`src/rtl/serial_comparator_ctrl.sv`:
```
// Bit-serial MSB-first magnitude comparator. It examines one bit pair per cycle
// and stops at the first difference, so bits_used shows how far the scan went.
module serial_comparator_ctrl #(
   parameter int WIDTH = 8
) (
   input  logic                       clk,
   input  logic                       rst,
   input  logic                       start,
   input  logic [WIDTH-1:0]           a_in,
   input  logic [WIDTH-1:0]           b_in,
   output logic                       busy,
   output logic                       done,
   output logic                       smaller,
   output logic                       equal,
   output logic                       greater,
   output logic [$clog2(WIDTH+1)-1:0] bits_used
);

   localparam int IW = (WIDTH > 1) ? $clog2(WIDTH) : 1;
   localparam int CW = $clog2(WIDTH+1);

   typedef enum logic [1:0] {
      IDLE = 2'd0,
      RUN  = 2'd1,
      DONE = 2'd2
   } state_t;

   state_t           state, state_nxt;
   logic [WIDTH-1:0] sh_a, sh_b;
   logic [IW-1:0]    idx;
   logic [CW-1:0]    cnt;
   logic             load;
   logic             bit_a, bit_b;
   logic             differ, last;
   logic             finish;

   // Current bit pair under test. It is only meaningful while in RUN.
   assign bit_a  = sh_a[idx];
   assign bit_b  = sh_b[idx];
   assign differ = bit_a ^ bit_b;
   assign last   = (idx == '0);

   always_comb begin
      state_nxt = state;
      load      = 1'b0;
      finish    = 1'b0;
      busy      = 1'b0;
      done      = 1'b0;
      unique case (state)
         IDLE: begin
            if (start) begin
               load      = 1'b1;
               state_nxt = RUN;
            end
         end
         RUN: begin
            busy = 1'b1;
            if (differ || last) begin
               finish    = 1'b1;
               state_nxt = DONE;
            end
         end
         DONE: begin
            done = 1'b1;
            if (start) begin
               load      = 1'b1;
               state_nxt = RUN;
            end else begin
               state_nxt = IDLE;
            end
         end
         default: state_nxt = IDLE;
      endcase
   end

   always_ff @(posedge clk) begin
      if (rst) begin
         state     <= IDLE;
         sh_a      <= '0;
         sh_b      <= '0;
         idx       <= '0;
         cnt       <= '0;
         smaller   <= 1'b0;
         equal     <= 1'b0;
         greater   <= 1'b0;
         bits_used <= '0;
      end else begin
         state <= state_nxt;
         if (load) begin
            sh_a <= a_in;
            sh_b <= b_in;
            idx  <= IW'(WIDTH-1);
            cnt  <= '0;
         end else if (state == RUN) begin
            cnt <= cnt + CW'(1);
            if (!finish)
               idx <= idx - IW'(1);
         end
         // The result is registered on DONE entry and held until the next one.
         if (finish) begin
            greater   <= differ & bit_a;
            smaller   <= differ & bit_b;
            equal     <= ~differ;
            bits_used <= cnt + CW'(1);
         end
      end
   end

endmodule

```
`config.mk`:
```
export PLATFORM = asap7
export DESIGN_NAME = serial_comparator_ctrl
export DESIGN_NICKNAME = d
export VERILOG_FILES = /design/src/rtl/serial_comparator_ctrl.sv
export SDC_FILE = /design/constraint.sdc
export NUM_CORES = 1
export LEC_CHECK = 0
export BUFFER_PORTS_ARGS = -buffer_cell BUFx2_ASAP7_75t_R
export CAP_MARGIN = 20
export CORE_ASPECT_RATIO = 1.2
export CORE_MARGIN = 1.5
export CORE_UTILIZATION = 45
export CORNER = WC
export CTS_CLUSTER_DIAMETER = 8
export DETAILED_ROUTE_END_ITERATION = 8
export PLACE_DENSITY_LB_ADDON = 0.05
export SETUP_SLACK_MARGIN = 10.0
export SYNTH_ARGS = -nofsm -noshare
export SYNTH_HDL_FRONTEND = slang
export SYNTH_SLANG_ARGS = --single-unit
```
`constraint.sdc`:
```
# times in ps, capacitances in fF
create_clock -name clk -period 870 [get_ports clk]
set_clock_uncertainty 10 [all_clocks]
set_input_delay 87 -clock clk [delete_from_list [all_inputs] [get_ports clk]]
set_output_delay 87 -clock clk [all_outputs]
set_load 0.5 [all_outputs]
```
==> implementation parameters, run 1 <==
Parameter                              Value

Outcome
  Run status ... completed

Worst setup path
  Arrival time of the worst setup path ... 613 ps
  Critical path peak fanout ... 12
  Crit path kind ... flip-flop to flip-flop
  Endpoint required time on the critical path ... 939 ps
  Endpoint type of the worst setup path ... flip-flop
  Critical Path Source Type ... flip-flop
  Depth of the worst register-to-register path ... 7

Timing
  Number of hold violations in the final report ... 0
  Final number of setup-violating endpoints ... 0
  Final WS setup ... 326 ps
  Setup repair after global routing missed its margin ... false
  Max-slew violation total from the final report ... 0
  Transition time of the tightest slew-check pin ... 192 ps
  Setup_tns ... 0 ps
  Achievable Freq ... 1.84 GHz
  Final Cycle Share ... 62.5%
  Max_slew headroom ... 39.9%
  Fin crit period ... 544 ps

Synthesis
  Commonest register cell after synthesis ... DFFHQNx1_ASAP7_75t_R
  Yosys reg bits ... 32
  Count of yosys warnings during synthesis ... 1
  Async set-reset flop share out of synthesis ... 0%
  Syn avg cell area ... 0.128 um2
  Net Count, Synth ... 238
  Cell area after synthesis ... 28.0 um2
  Number of cells produced by synthesis ... 219
  Count of cell types in the netlist ... 37
  Proportion of synthesized chip area in sequential cells ... 33.3%

CTS
  Clock latency on the worst-skew pair ... 76 ps
  Clock root buffer ... BUFx2_ASAP7_75t_R
  Number of clock sinks ... 32
  Num CTS Buffers ... 5
  CTS-repair resized insts ... 0
  H-tree depth ... 2
  Clock slew seen by the registers of the worst setup and hold paths ... 47 ps
  Count of hold-fix buffers inserted at cts ... 0
  CTS tree ... done
  Number of setup buffers added after CTS ... 0
  Maximum clock path buffer count ... 2

Drt
  Detailed Route Iter0 Violations ... 80
  Average wire per cell in the routed design ... 1.73 um
  Ratio of routed vias to standard cells ... 6.46
  Routed wire length ... 493 um
  DRC Markers ... 0
  Remaining antenna violation count after routing ... 0
  Overall via count from detail_route ... 1842
  Drt first pass iters ... 3

Die
  Area enclosed by the die boundary ... 119 um2
  Row Count ... 31
  Core area ... 60.1 um2
  Io pins ... 28
  Effective utilization at floorplan ... 46.6%
  Die boundary height ... 11.6 um
  Width of the die ... 10.2 um

Worst hold path
  Hold Path Class ... input pin to flip-flop
  Worst Hold Path Cells ... 2

Placement
  Half-perimeter wire length after placement ... 377 um
  Port Buffer Count ... 27
  DP Worst Slack ... 331 ps
  Final RePlAce weighted congestion ... 0.552

Power
  Maximum resistive drop on vdd ... 730 uV
  PD cells ... 3610 nW/um2
  Leakage power figure ... 333 nW

Layout
  Layout area overhead ... 4.84%
  Storage element area ... 9.33 um2
  Number of fill cells ... 360
  Layout cell share with drive strength beyond 1 ... 43.5%
  Diode count ... 0
  Layout Nets ... 241
  Final core utilization ... 48.8%
  Combined area of the multi-input logic cells ... 14.3 um2

Run
  Maxcap violations ... 0

Global route
  Pin count of the biggest net entering global routing ... 27
  Vias in the first global route ... 1801
  Overflow left after global routing ... 0
  Wire length of the first global-routing pass ... 813 um
  Total routing resource utilization after global routing ... 5.28%
==> cells in the mapped netlist, types with 2 or more instances <==
cell type / count / area [um2]
BUFx6f_ASAP7_75t_R: 2 / 0.292
AOI211x1_ASAP7_75t_R: 4 / 0.700
OR3x1_ASAP7_75t_R: 11 / 0.962
INVx2_ASAP7_75t_R: 2 / 0.117
AND4x1_ASAP7_75t_R: 3 / 0.306
OAI21x1_ASAP7_75t_R: 2 / 0.233
NOR3x1_ASAP7_75t_R: 3 / 0.481
AO21x1_ASAP7_75t_R: 4 / 0.350
INVx1_ASAP7_75t_R: 18 / 0.787
AOI221x1_ASAP7_75t_R: 2 / 0.408
XOR2x2_ASAP7_75t_R: 2 / 0.321
AND2x2_ASAP7_75t_R: 7 / 0.612
AND3x1_ASAP7_75t_R: 6 / 0.525
BUFx2_ASAP7_75t_R: 27 / 1.97
AND5x1_ASAP7_75t_R: 2 / 0.233
OA21x2_ASAP7_75t_R: 5 / 0.510
NOR2x1_ASAP7_75t_R: 4 / 0.350
NAND2x1_ASAP7_75t_R: 28 / 2.45
AOI21x1_ASAP7_75t_R: 2 / 0.233
BUFx12f_ASAP7_75t_R: 2 / 0.525
AO32x1_ASAP7_75t_R: 4 / 0.467
OA211x2_ASAP7_75t_R: 33 / 3.85
DFFHQNx1_ASAP7_75t_R: 32 / 9.33
==> cells in the final DEF (no fill, tap or decap), drive strengths merged, types with 3 or more instances in the layout <==
cell / count
OR3: 12
AND3: 6
BUF: 37
AND2: 8
AO21: 4
AO32: 4
NOR3: 3
OA21: 5
INV: 23
AND4: 4
NAND2: 29
OA211: 33
AOI211: 4
DFFHQN: 32
NOR2: 4
==> metal layers <==
metal | vias to the layer above | share of wire [%] | global-route usage [%] | wire length [um]
M1 | 758 | - | - | -
M2 | 997 | 38 | 10.7 | 186
M3 | 73 | 51 | 10.7 | 249
M4 | 14 | 7.7 | 2.52 | 38
M5 | 0 | 3.9 | 1.84 | 19
M6 | 0 | 0 | 0 | 0
M7 | - | 0 | 0 | 0
==> where the power goes <==
group / internal, W / switching [W]
logic: 0.0000194 / 0.0000213
clock network: 0.00000793 / 0.0000113
registers: 0.0000407 / 0.00000509
total: 0.0000680 / 0.0000377
==> path summary, 6_finish.rpt <==
path / start / to / slack, ps
min: rst / smaller$_SDFFE_PP0P_ / 34
min reg2reg: smaller$_SDFFE_PP0P_ / smaller$_SDFFE_PP0P_ / 76
max reg2reg: idx[0]$_SDFFE_PP0P_ / state[0]$_SDFFE_PP0P_ / 326
max: idx[0]$_SDFFE_PP0P_ / state[0]$_SDFFE_PP0P_ / 326
==> sequential cells by signal, summed over array words and instances, names as in the netlist <==
signal	cells
smaller	1
state	2
bits_used	4
cnt	4
sh_b	8
greater	1
sh_a	8
equal	1
idx	3
==> metrics by stage <==
step	hold slack [ps]	power, W	instance area, um2	std cells
detailed placement	76.9	0.0000883	28.7	277
global route	34.6	0.000110	29.4	285
finish	33.9	0.000106	29.4	285
floorplan	72.5	0.0000884	28.0	219
CTS	33.3	0.000106	29.4	285
global placement	76.6	0.0000874	28.7	277
==> kinds of logic after synthesis <==
group,synth area share (%)
and+or+nand+nor,23.3
AOI/OAI and AO/OA,26.5
buffers and inverters,15.7
DFF,33.3
xor gates and xnor gates,1.15
==> worst max-delay path, cell delays in order, from the launching register on <==
cell and delay [ps]:
DFFHQNx1_ASAP7_75t_R 140, BUFx2_ASAP7_75t_R 86, NAND2x1_ASAP7_75t_R 21, OA211x2_ASAP7_75t_R 64, OR3x2_ASAP7_75t_R 58, AO22x2_ASAP7_75t_R 53, AND2x2_ASAP7_75t_R 48, AO33x2_ASAP7_75t_R 63
==> cell type report <==
type,instances,share of cell area (%)
Tap cell,62,6.16
Timing Repair Buffer,29,7.20
Clock buffer,8,2.14
Sequential cell,32,31.8
Inverter,23,4.12
Multi-Input combinational cell,131,48.6
Power figures use the tool's default switching activity.
==> inputs of run 2 (changes only) <==
- clock period: 870 -> 520 ps (I/O delays scaled with it)
==> run 2 against run 1 <==
Cell area is 1.2% higher. Final cell count grew 1.1%. First-iteration DRC count fell by 36%. Maximum frequency up 13%. Critical path depth unchanged. Die area did not move. Clock-buffer cell count shrank 1. Clock power is 65% higher. Non-clock buffer count is 4 higher. Worst hold slack got worse by 27 ps.
==> implementation parameters, run 2 (synthesized netlist as in run 1, its figures left out) <==
Parameter                              Value

Outcome
  Run status ... completed

Timing
  Number of hold violations in the final report ... 0
  Final Cycle Share ... 92.8%
  Final WS setup ... 37.5 ps
  Max-slew violation total from the final report ... 0
  Final number of setup-violating endpoints ... 0
  Setup repair after global routing missed its margin ... false
  Setup_tns ... 0 ps
  Achievable Freq ... 2.07 GHz
  Worst-case hold slack ... 6.93 ps
  Max_slew headroom ... 65.1%
  Transition time of the tightest slew-check pin ... 112 ps
  Fin crit period ... 483 ps

Layout
  Largest registers in the final layout ... sh_a: 8 flops, sh_b: 8 flops
  Most frequent standard cell in the layout excluding fill and tap cells ... BUFx2_ASAP7_75t_R
  Layout Nets ... 245
  Final core utilization ... 49.4%
  Layout area overhead ... 6.09%
  Leading cell types in the layout, fill and taps excluded ... 36 x BUFx2_ASAP7_75t_R, 33 x OA211x2_ASAP7_75t_R, 32 x DFFHQNx1_ASAP7_75t_R, 28 x NAND2x1_ASAP7_75t_R, 18 x INVx1_ASAP7_75t_R
  Diode count ... 0
  Layout cell share with drive strength beyond 1 ... 44.2%
  Number of fill cells ... 352

Placement
  Port Buffer Count ... 27
  Half-perimeter wire length after placement ... 391 um
  Final RePlAce weighted congestion ... 0.533
  DP Worst Slack ... 40.2 ps

Worst setup path
  Critical path peak fanout ... 22
  Arrival time of the worst setup path ... 553 ps
  Endpoint required time on the critical path ... 591 ps
  Endpoint of the worst register-to-register path ... idx[0]$_SDFFE_PP0P_
  Critical register-to-register path startpoint ... idx[0]$_SDFFE_PP0P_
  Cell with the largest stage delay on the worst path ... DFFHQNx1_ASAP7_75t_R
  Critical path's largest stage delay ... 83 ps
  Count of buffer and inverter cells on the critical path ... 1
  Crit path kind ... flip-flop to flip-flop
  Depth of the worst register-to-register path ... 7
  Reg2reg setup slack ... 37 ps
  Endpoint type of the worst setup path ... flip-flop
  Most frequent cell on the critical path ... OA211x2_ASAP7_75t_R
  Critical Path Source Type ... flip-flop
  Cell family with the largest share of critical-path delay ... compound AO/OA/AOI/OAI gates
  Series of cell instances along the critical path ... BUFx3, NAND2x1, OA211x2, OR3x1, OA211x2, OR4x1, OA211x2

Drt
  Detailed Route Iter0 Violations ... 51
  Routed length on M2 ... 196 um
  Routed wire length ... 511 um
  DRC Markers ... 0
  Remaining antenna violation count after routing ... 0
  M4 layer wire length in the routed design ... 38 um
  Ratio of routed vias to standard cells ... 6.57
  Drt first pass iters ... 4
  Average wire per cell in the routed design ... 1.77 um
  Overall via count from detail_route ... 1892
  Routed wire length on M3 ... 259 um

CTS
  Clock root buffer ... BUFx2_ASAP7_75t_R
  Clock slew seen by the registers of the worst setup and hold paths ... 49 ps
  CTS tree ... done
  Maximum clock path buffer count ... 2
  Clock latency on the worst-skew pair ... 76 ps
  Number of setup buffers added after CTS ... 0
  CTS-repair resized insts ... 0
  H-tree depth ... 2
  Num CTS Buffers ... 5
  Number of clock sinks ... 32

Die
  Row Count ... 31
  Width of the die ... 10.2 um
  Io pins ... 28
  Core area ... 60.1 um2
  Die boundary height ... 11.6 um
  Area enclosed by the die boundary ... 119 um2
  Effective utilization at floorplan ... 46.6%

Worst hold path
  Source of the worst hold timing path ... start
  Worst Hold Path Cells ... 2
  Hold Path Sink ... state[0]$_SDFFE_PP0P_
  Hold Path Class ... input pin to flip-flop

Power
  PD cells ... 5990 nW/um2
  Leakage power figure ... 339 nW
  Maximum resistive drop on vdd ... 1090 uV

Global route
  Pin count of the biggest net entering global routing ... 38
  Vias in the first global route ... 1809
  Wire length of the first global-routing pass ... 825 um
  Overflow left after global routing ... 0
  Total routing resource utilization after global routing ... 5.39%

Run
  Maxcap violations ... 0
run 2: final cells by class:
type,count,area [um2],area share (%)
clock buffer,7,0.598,2.01
tap,62,1.81,6.08
inverter,23,1.21,4.07
timing repair buffer,33,2.49,8.39
multi-input combinational,131,14.3,48.0
sequential,32,9.33,31.4
run 2: worst max path at each step:
stage	startpoint	slack (ps)	cells after the start	to
after floorplan	idx[0]$_SDFFE_PP0P_	49	7	idx[0]$_SDFFE_PP0P_
after global placement	idx[0]$_SDFFE_PP0P_	47	7	idx[0]$_SDFFE_PP0P_
after detailed placement	idx[0]$_SDFFE_PP0P_	40	7	idx[0]$_SDFFE_PP0P_
after CTS	idx[0]$_SDFFE_PP0P_	38	7	idx[0]$_SDFFE_PP0P_
after global routing	idx[0]$_SDFFE_PP0P_	28	7	idx[0]$_SDFFE_PP0P_
final	idx[0]$_SDFFE_PP0P_	37	7	idx[0]$_SDFFE_PP0P_
run 2: report_power, final:
| group | internal [W] | switching, W |
|---|---|---|
| logic | 0.0000331 | 0.0000389 |
| clock network | 0.0000131 | 0.0000188 |
| registers | 0.0000681 | 0.00000557 |
run 2: metal layers:
layer | vias up | share of wire (%) | track usage, %
M4 | 13 | 7.4 | 2.31
M2 | 1031 | 38 | 10.9
M1 | 765 | - | -
M6 | 0 | 0 | 0
M7 | - | 0 | 0
M3 | 83 | 51 | 11.1
M5 | 0 | 3.3 | 1.84
run 2: timing repair:
action,in CTS,in global routing
hold buffers,1,0
hold endpoints to repair,2,0
setup endpoints to repair,0,0
run 2: per-stage QoR:
step	cell area [um2]	power [W]	cells
6_report	29.7	0.000178	288
5_1_grt	29.7	0.000184	288
4_1_cts	29.7	0.000179	288
3_5_place_dp	29.0	0.000148	280
3_3_place_gp	29.0	0.000147	280
2_1_floorplan	28.0	0.000148	219
==> inputs of run 3 (changes only) <==
- MAX_ROUTING_LAYER: not set -> M5
==> run 3 against run 2 <==
Critical path depth stayed put. Wire length fell by 0.20%. Largest power group unchanged. Flip-flop and latch count is the same. Critical path type unchanged. Clock-buffer cell count grew 1. Worst setup slack better by 1.4 ps. Final cell count increased by 0.69%. Cell area up 0.34%. Maximum frequency rose by 0.30%.
==> implementation parameters, run 3 (synthesized netlist as in run 1, its figures left out) <==
Parameter                              Value

Timing
  Fin crit period ... 481 ps
  Max_slew headroom ... 65.5%
  Achievable Freq ... 2.08 GHz
  Max-slew violation total from the final report ... 0
  Final number of setup-violating endpoints ... 0
  Worst-case hold slack ... 9.64 ps
  Transition time of the tightest slew-check pin ... 110 ps
  Setup repair after global routing missed its margin ... false
  Final WS setup ... 38.9 ps
  Final Cycle Share ... 92.5%
  Setup_tns ... 0 ps
  Number of hold violations in the final report ... 0

Worst setup path
  Endpoint type of the worst setup path ... flip-flop
  Crit path kind ... flip-flop to flip-flop
  Critical Path Source Type ... flip-flop
  Critical path peak fanout ... 22
  Endpoint required time on the critical path ... 589 ps
  Arrival time of the worst setup path ... 550 ps

Die
  Io pins ... 28
  Width of the die ... 10.2 um
  Core area ... 60.1 um2
  Row Count ... 31
  Effective utilization at floorplan ... 46.6%
  Die boundary height ... 11.6 um
  Area enclosed by the die boundary ... 119 um2

CTS
  CTS tree ... done
  Number of clock sinks ... 32
  Number of setup buffers added after CTS ... 0
  Num CTS Buffers ... 5
  Clock slew seen by the registers of the worst setup and hold paths ... 47 ps
  Clock latency on the worst-skew pair ... 75 ps
  Clock root buffer ... BUFx2_ASAP7_75t_R
  H-tree depth ... 2
  Maximum clock path buffer count ... 2

Power
  Sw frac ... 35.5%
  PD cells ... 5970 nW/um2
  Switching power ... 0.0000631 W
  Proportion of power drawn by flip-flops and latches ... 41.4%
  Combinational cell fraction of total power ... 40.7%
  Clock power frac ... 17.9%
  Maximum resistive drop on vdd ... 1180 uV
  Internal power contribution ... 0.000115 W
  Leakage power figure ... 340 nW

Layout
  Post-layout instance area ... 29.8 um2
  Number of fill cells ... 343
  Diode count ... 0
  Final instance count without filler cells ... 290
  Leading cell types in the layout, fill and taps excluded ... 39 x BUFx2_ASAP7_75t_R, 33 x OA211x2_ASAP7_75t_R, 32 x DFFHQNx1_ASAP7_75t_R, 28 x NAND2x1_ASAP7_75t_R, 18 x INVx1_ASAP7_75t_R
  Layout area overhead ... 6.46%
  Layout cell share with drive strength beyond 1 ... 44.7%
  Layout Nets ... 246
  Largest registers in the final layout ... sh_a: 8 flops, sh_b: 8 flops
  Most frequent standard cell in the layout excluding fill and tap cells ... BUFx2_ASAP7_75t_R

Drt
  Routed wire length ... 510 um
  Drt first pass iters ... 4
  Ratio of routed vias to standard cells ... 6.44
  Detailed Route Iter0 Violations ... 77
  Average wire per cell in the routed design ... 1.76 um
  Overall via count from detail_route ... 1867
  Remaining antenna violation count after routing ... 0
  DRC Markers ... 0

Global route
  Wire length of the first global-routing pass ... 829 um
  Pin count of the biggest net entering global routing ... 38
  Vias in the first global route ... 1862
  Total routing resource utilization after global routing ... 7.10%
  Overflow left after global routing ... 0

Placement
  Placed instance count ... 280
  Final RePlAce weighted congestion ... 0.590
  Half-perimeter wire length after placement ... 392 um
  DP Worst Slack ... 41.0 ps
  Placement Cell Area ... 29.0 um2
  Port Buffer Count ... 27

Worst hold path
  Hold Path Class ... input pin to flip-flop

Outcome
  Run status ... completed

Run
  Maxcap violations ... 0
[run 3: cell types whose count changed in the layout (fill, tap and decap cells not counted)]
| cell | change |
|---|---|
| BUFx2_ASAP7_75t_R | +3 |
| BUFx4f_ASAP7_75t_R | -1 |
[run 3: critical path, stage by stage, from the launching register on]
cell and delay [ps]:
DFFHQNx1_ASAP7_75t_R 83, BUFx3_ASAP7_75t_R 63, NAND2x1_ASAP7_75t_R 28, OA211x2_ASAP7_75t_R 61, OR3x1_ASAP7_75t_R 50, OA211x2_ASAP7_75t_R 71, OR4x1_ASAP7_75t_R 61, OA211x2_ASAP7_75t_R 54
[run 3: final cells by class]
| type | instances | area, um2 | share of cell area [%] |
|---|---|---|---|
| clock buffers | 8 | 0.627 | 2.10 |
| inverters | 23 | 1.21 | 4.06 |
| multi-input cells | 131 | 14.3 | 47.9 |
| flip-flops and latches | 32 | 9.33 | 31.3 |
| well taps | 62 | 1.81 | 6.06 |
| repair buffers | 34 | 2.57 | 8.61 |
[run 3: final timing paths]
path	start	to	slack, ps	cells past startpoint
worst max-delay path	idx[0]$_SDFFE_PP0P_	idx[0]$_SDFFE_PP0P_	39	7
worst max register to register	idx[0]$_SDFFE_PP0P_	idx[0]$_SDFFE_PP0P_	39	7
worst min register to register	smaller$_SDFFE_PP0P_	smaller$_SDFFE_PP0P_	76	1
worst min-delay path	b_in[5]	sh_b[5]$_SDFFE_PP0P_	10	2
[run 3: power groups by stage]
stage | logic, W | registers (W) | clock network (W)
after floorplan | 0.0000720 | 0.0000757 | 0
after global placement | 0.0000712 | 0.0000762 | 0
after detailed placement | 0.0000723 | 0.0000762 | 0
after CTS | 0.0000727 | 0.0000738 | 0.0000326
after global routing | 0.0000762 | 0.0000742 | 0.0000350
final | 0.0000725 | 0.0000737 | 0.0000318
[run 3: metal layers]
| layer | routed length [um] | GRT usage, % | up-vias |
|---|---|---|---|
| M1 | - | - | 768 |
| M2 | 201 | 11.2 | 1001 |
| M4 | 28 | 1.82 | 13 |
| M5 | 15 | 1.70 | 0 |
| M6 | 0 | - | 0 |
| M3 | 265 | 11.7 | 85 |
| M7 | 0 | - | - |
[run 3: per-stage QoR]
stage	total power (W)	utilization, %
after global routing	0.000185	49.6
final	0.000178	49.6
after detailed placement	0.000149	48.3
after global placement	0.000147	48.3
after floorplan	0.000148	-
after CTS	0.000179	49.5
[run 3: timing repair]
item,4_1_cts,5_1_grt
resized for setup,0,0
hold endpoints to repair,1,1
hold buffers,1,1
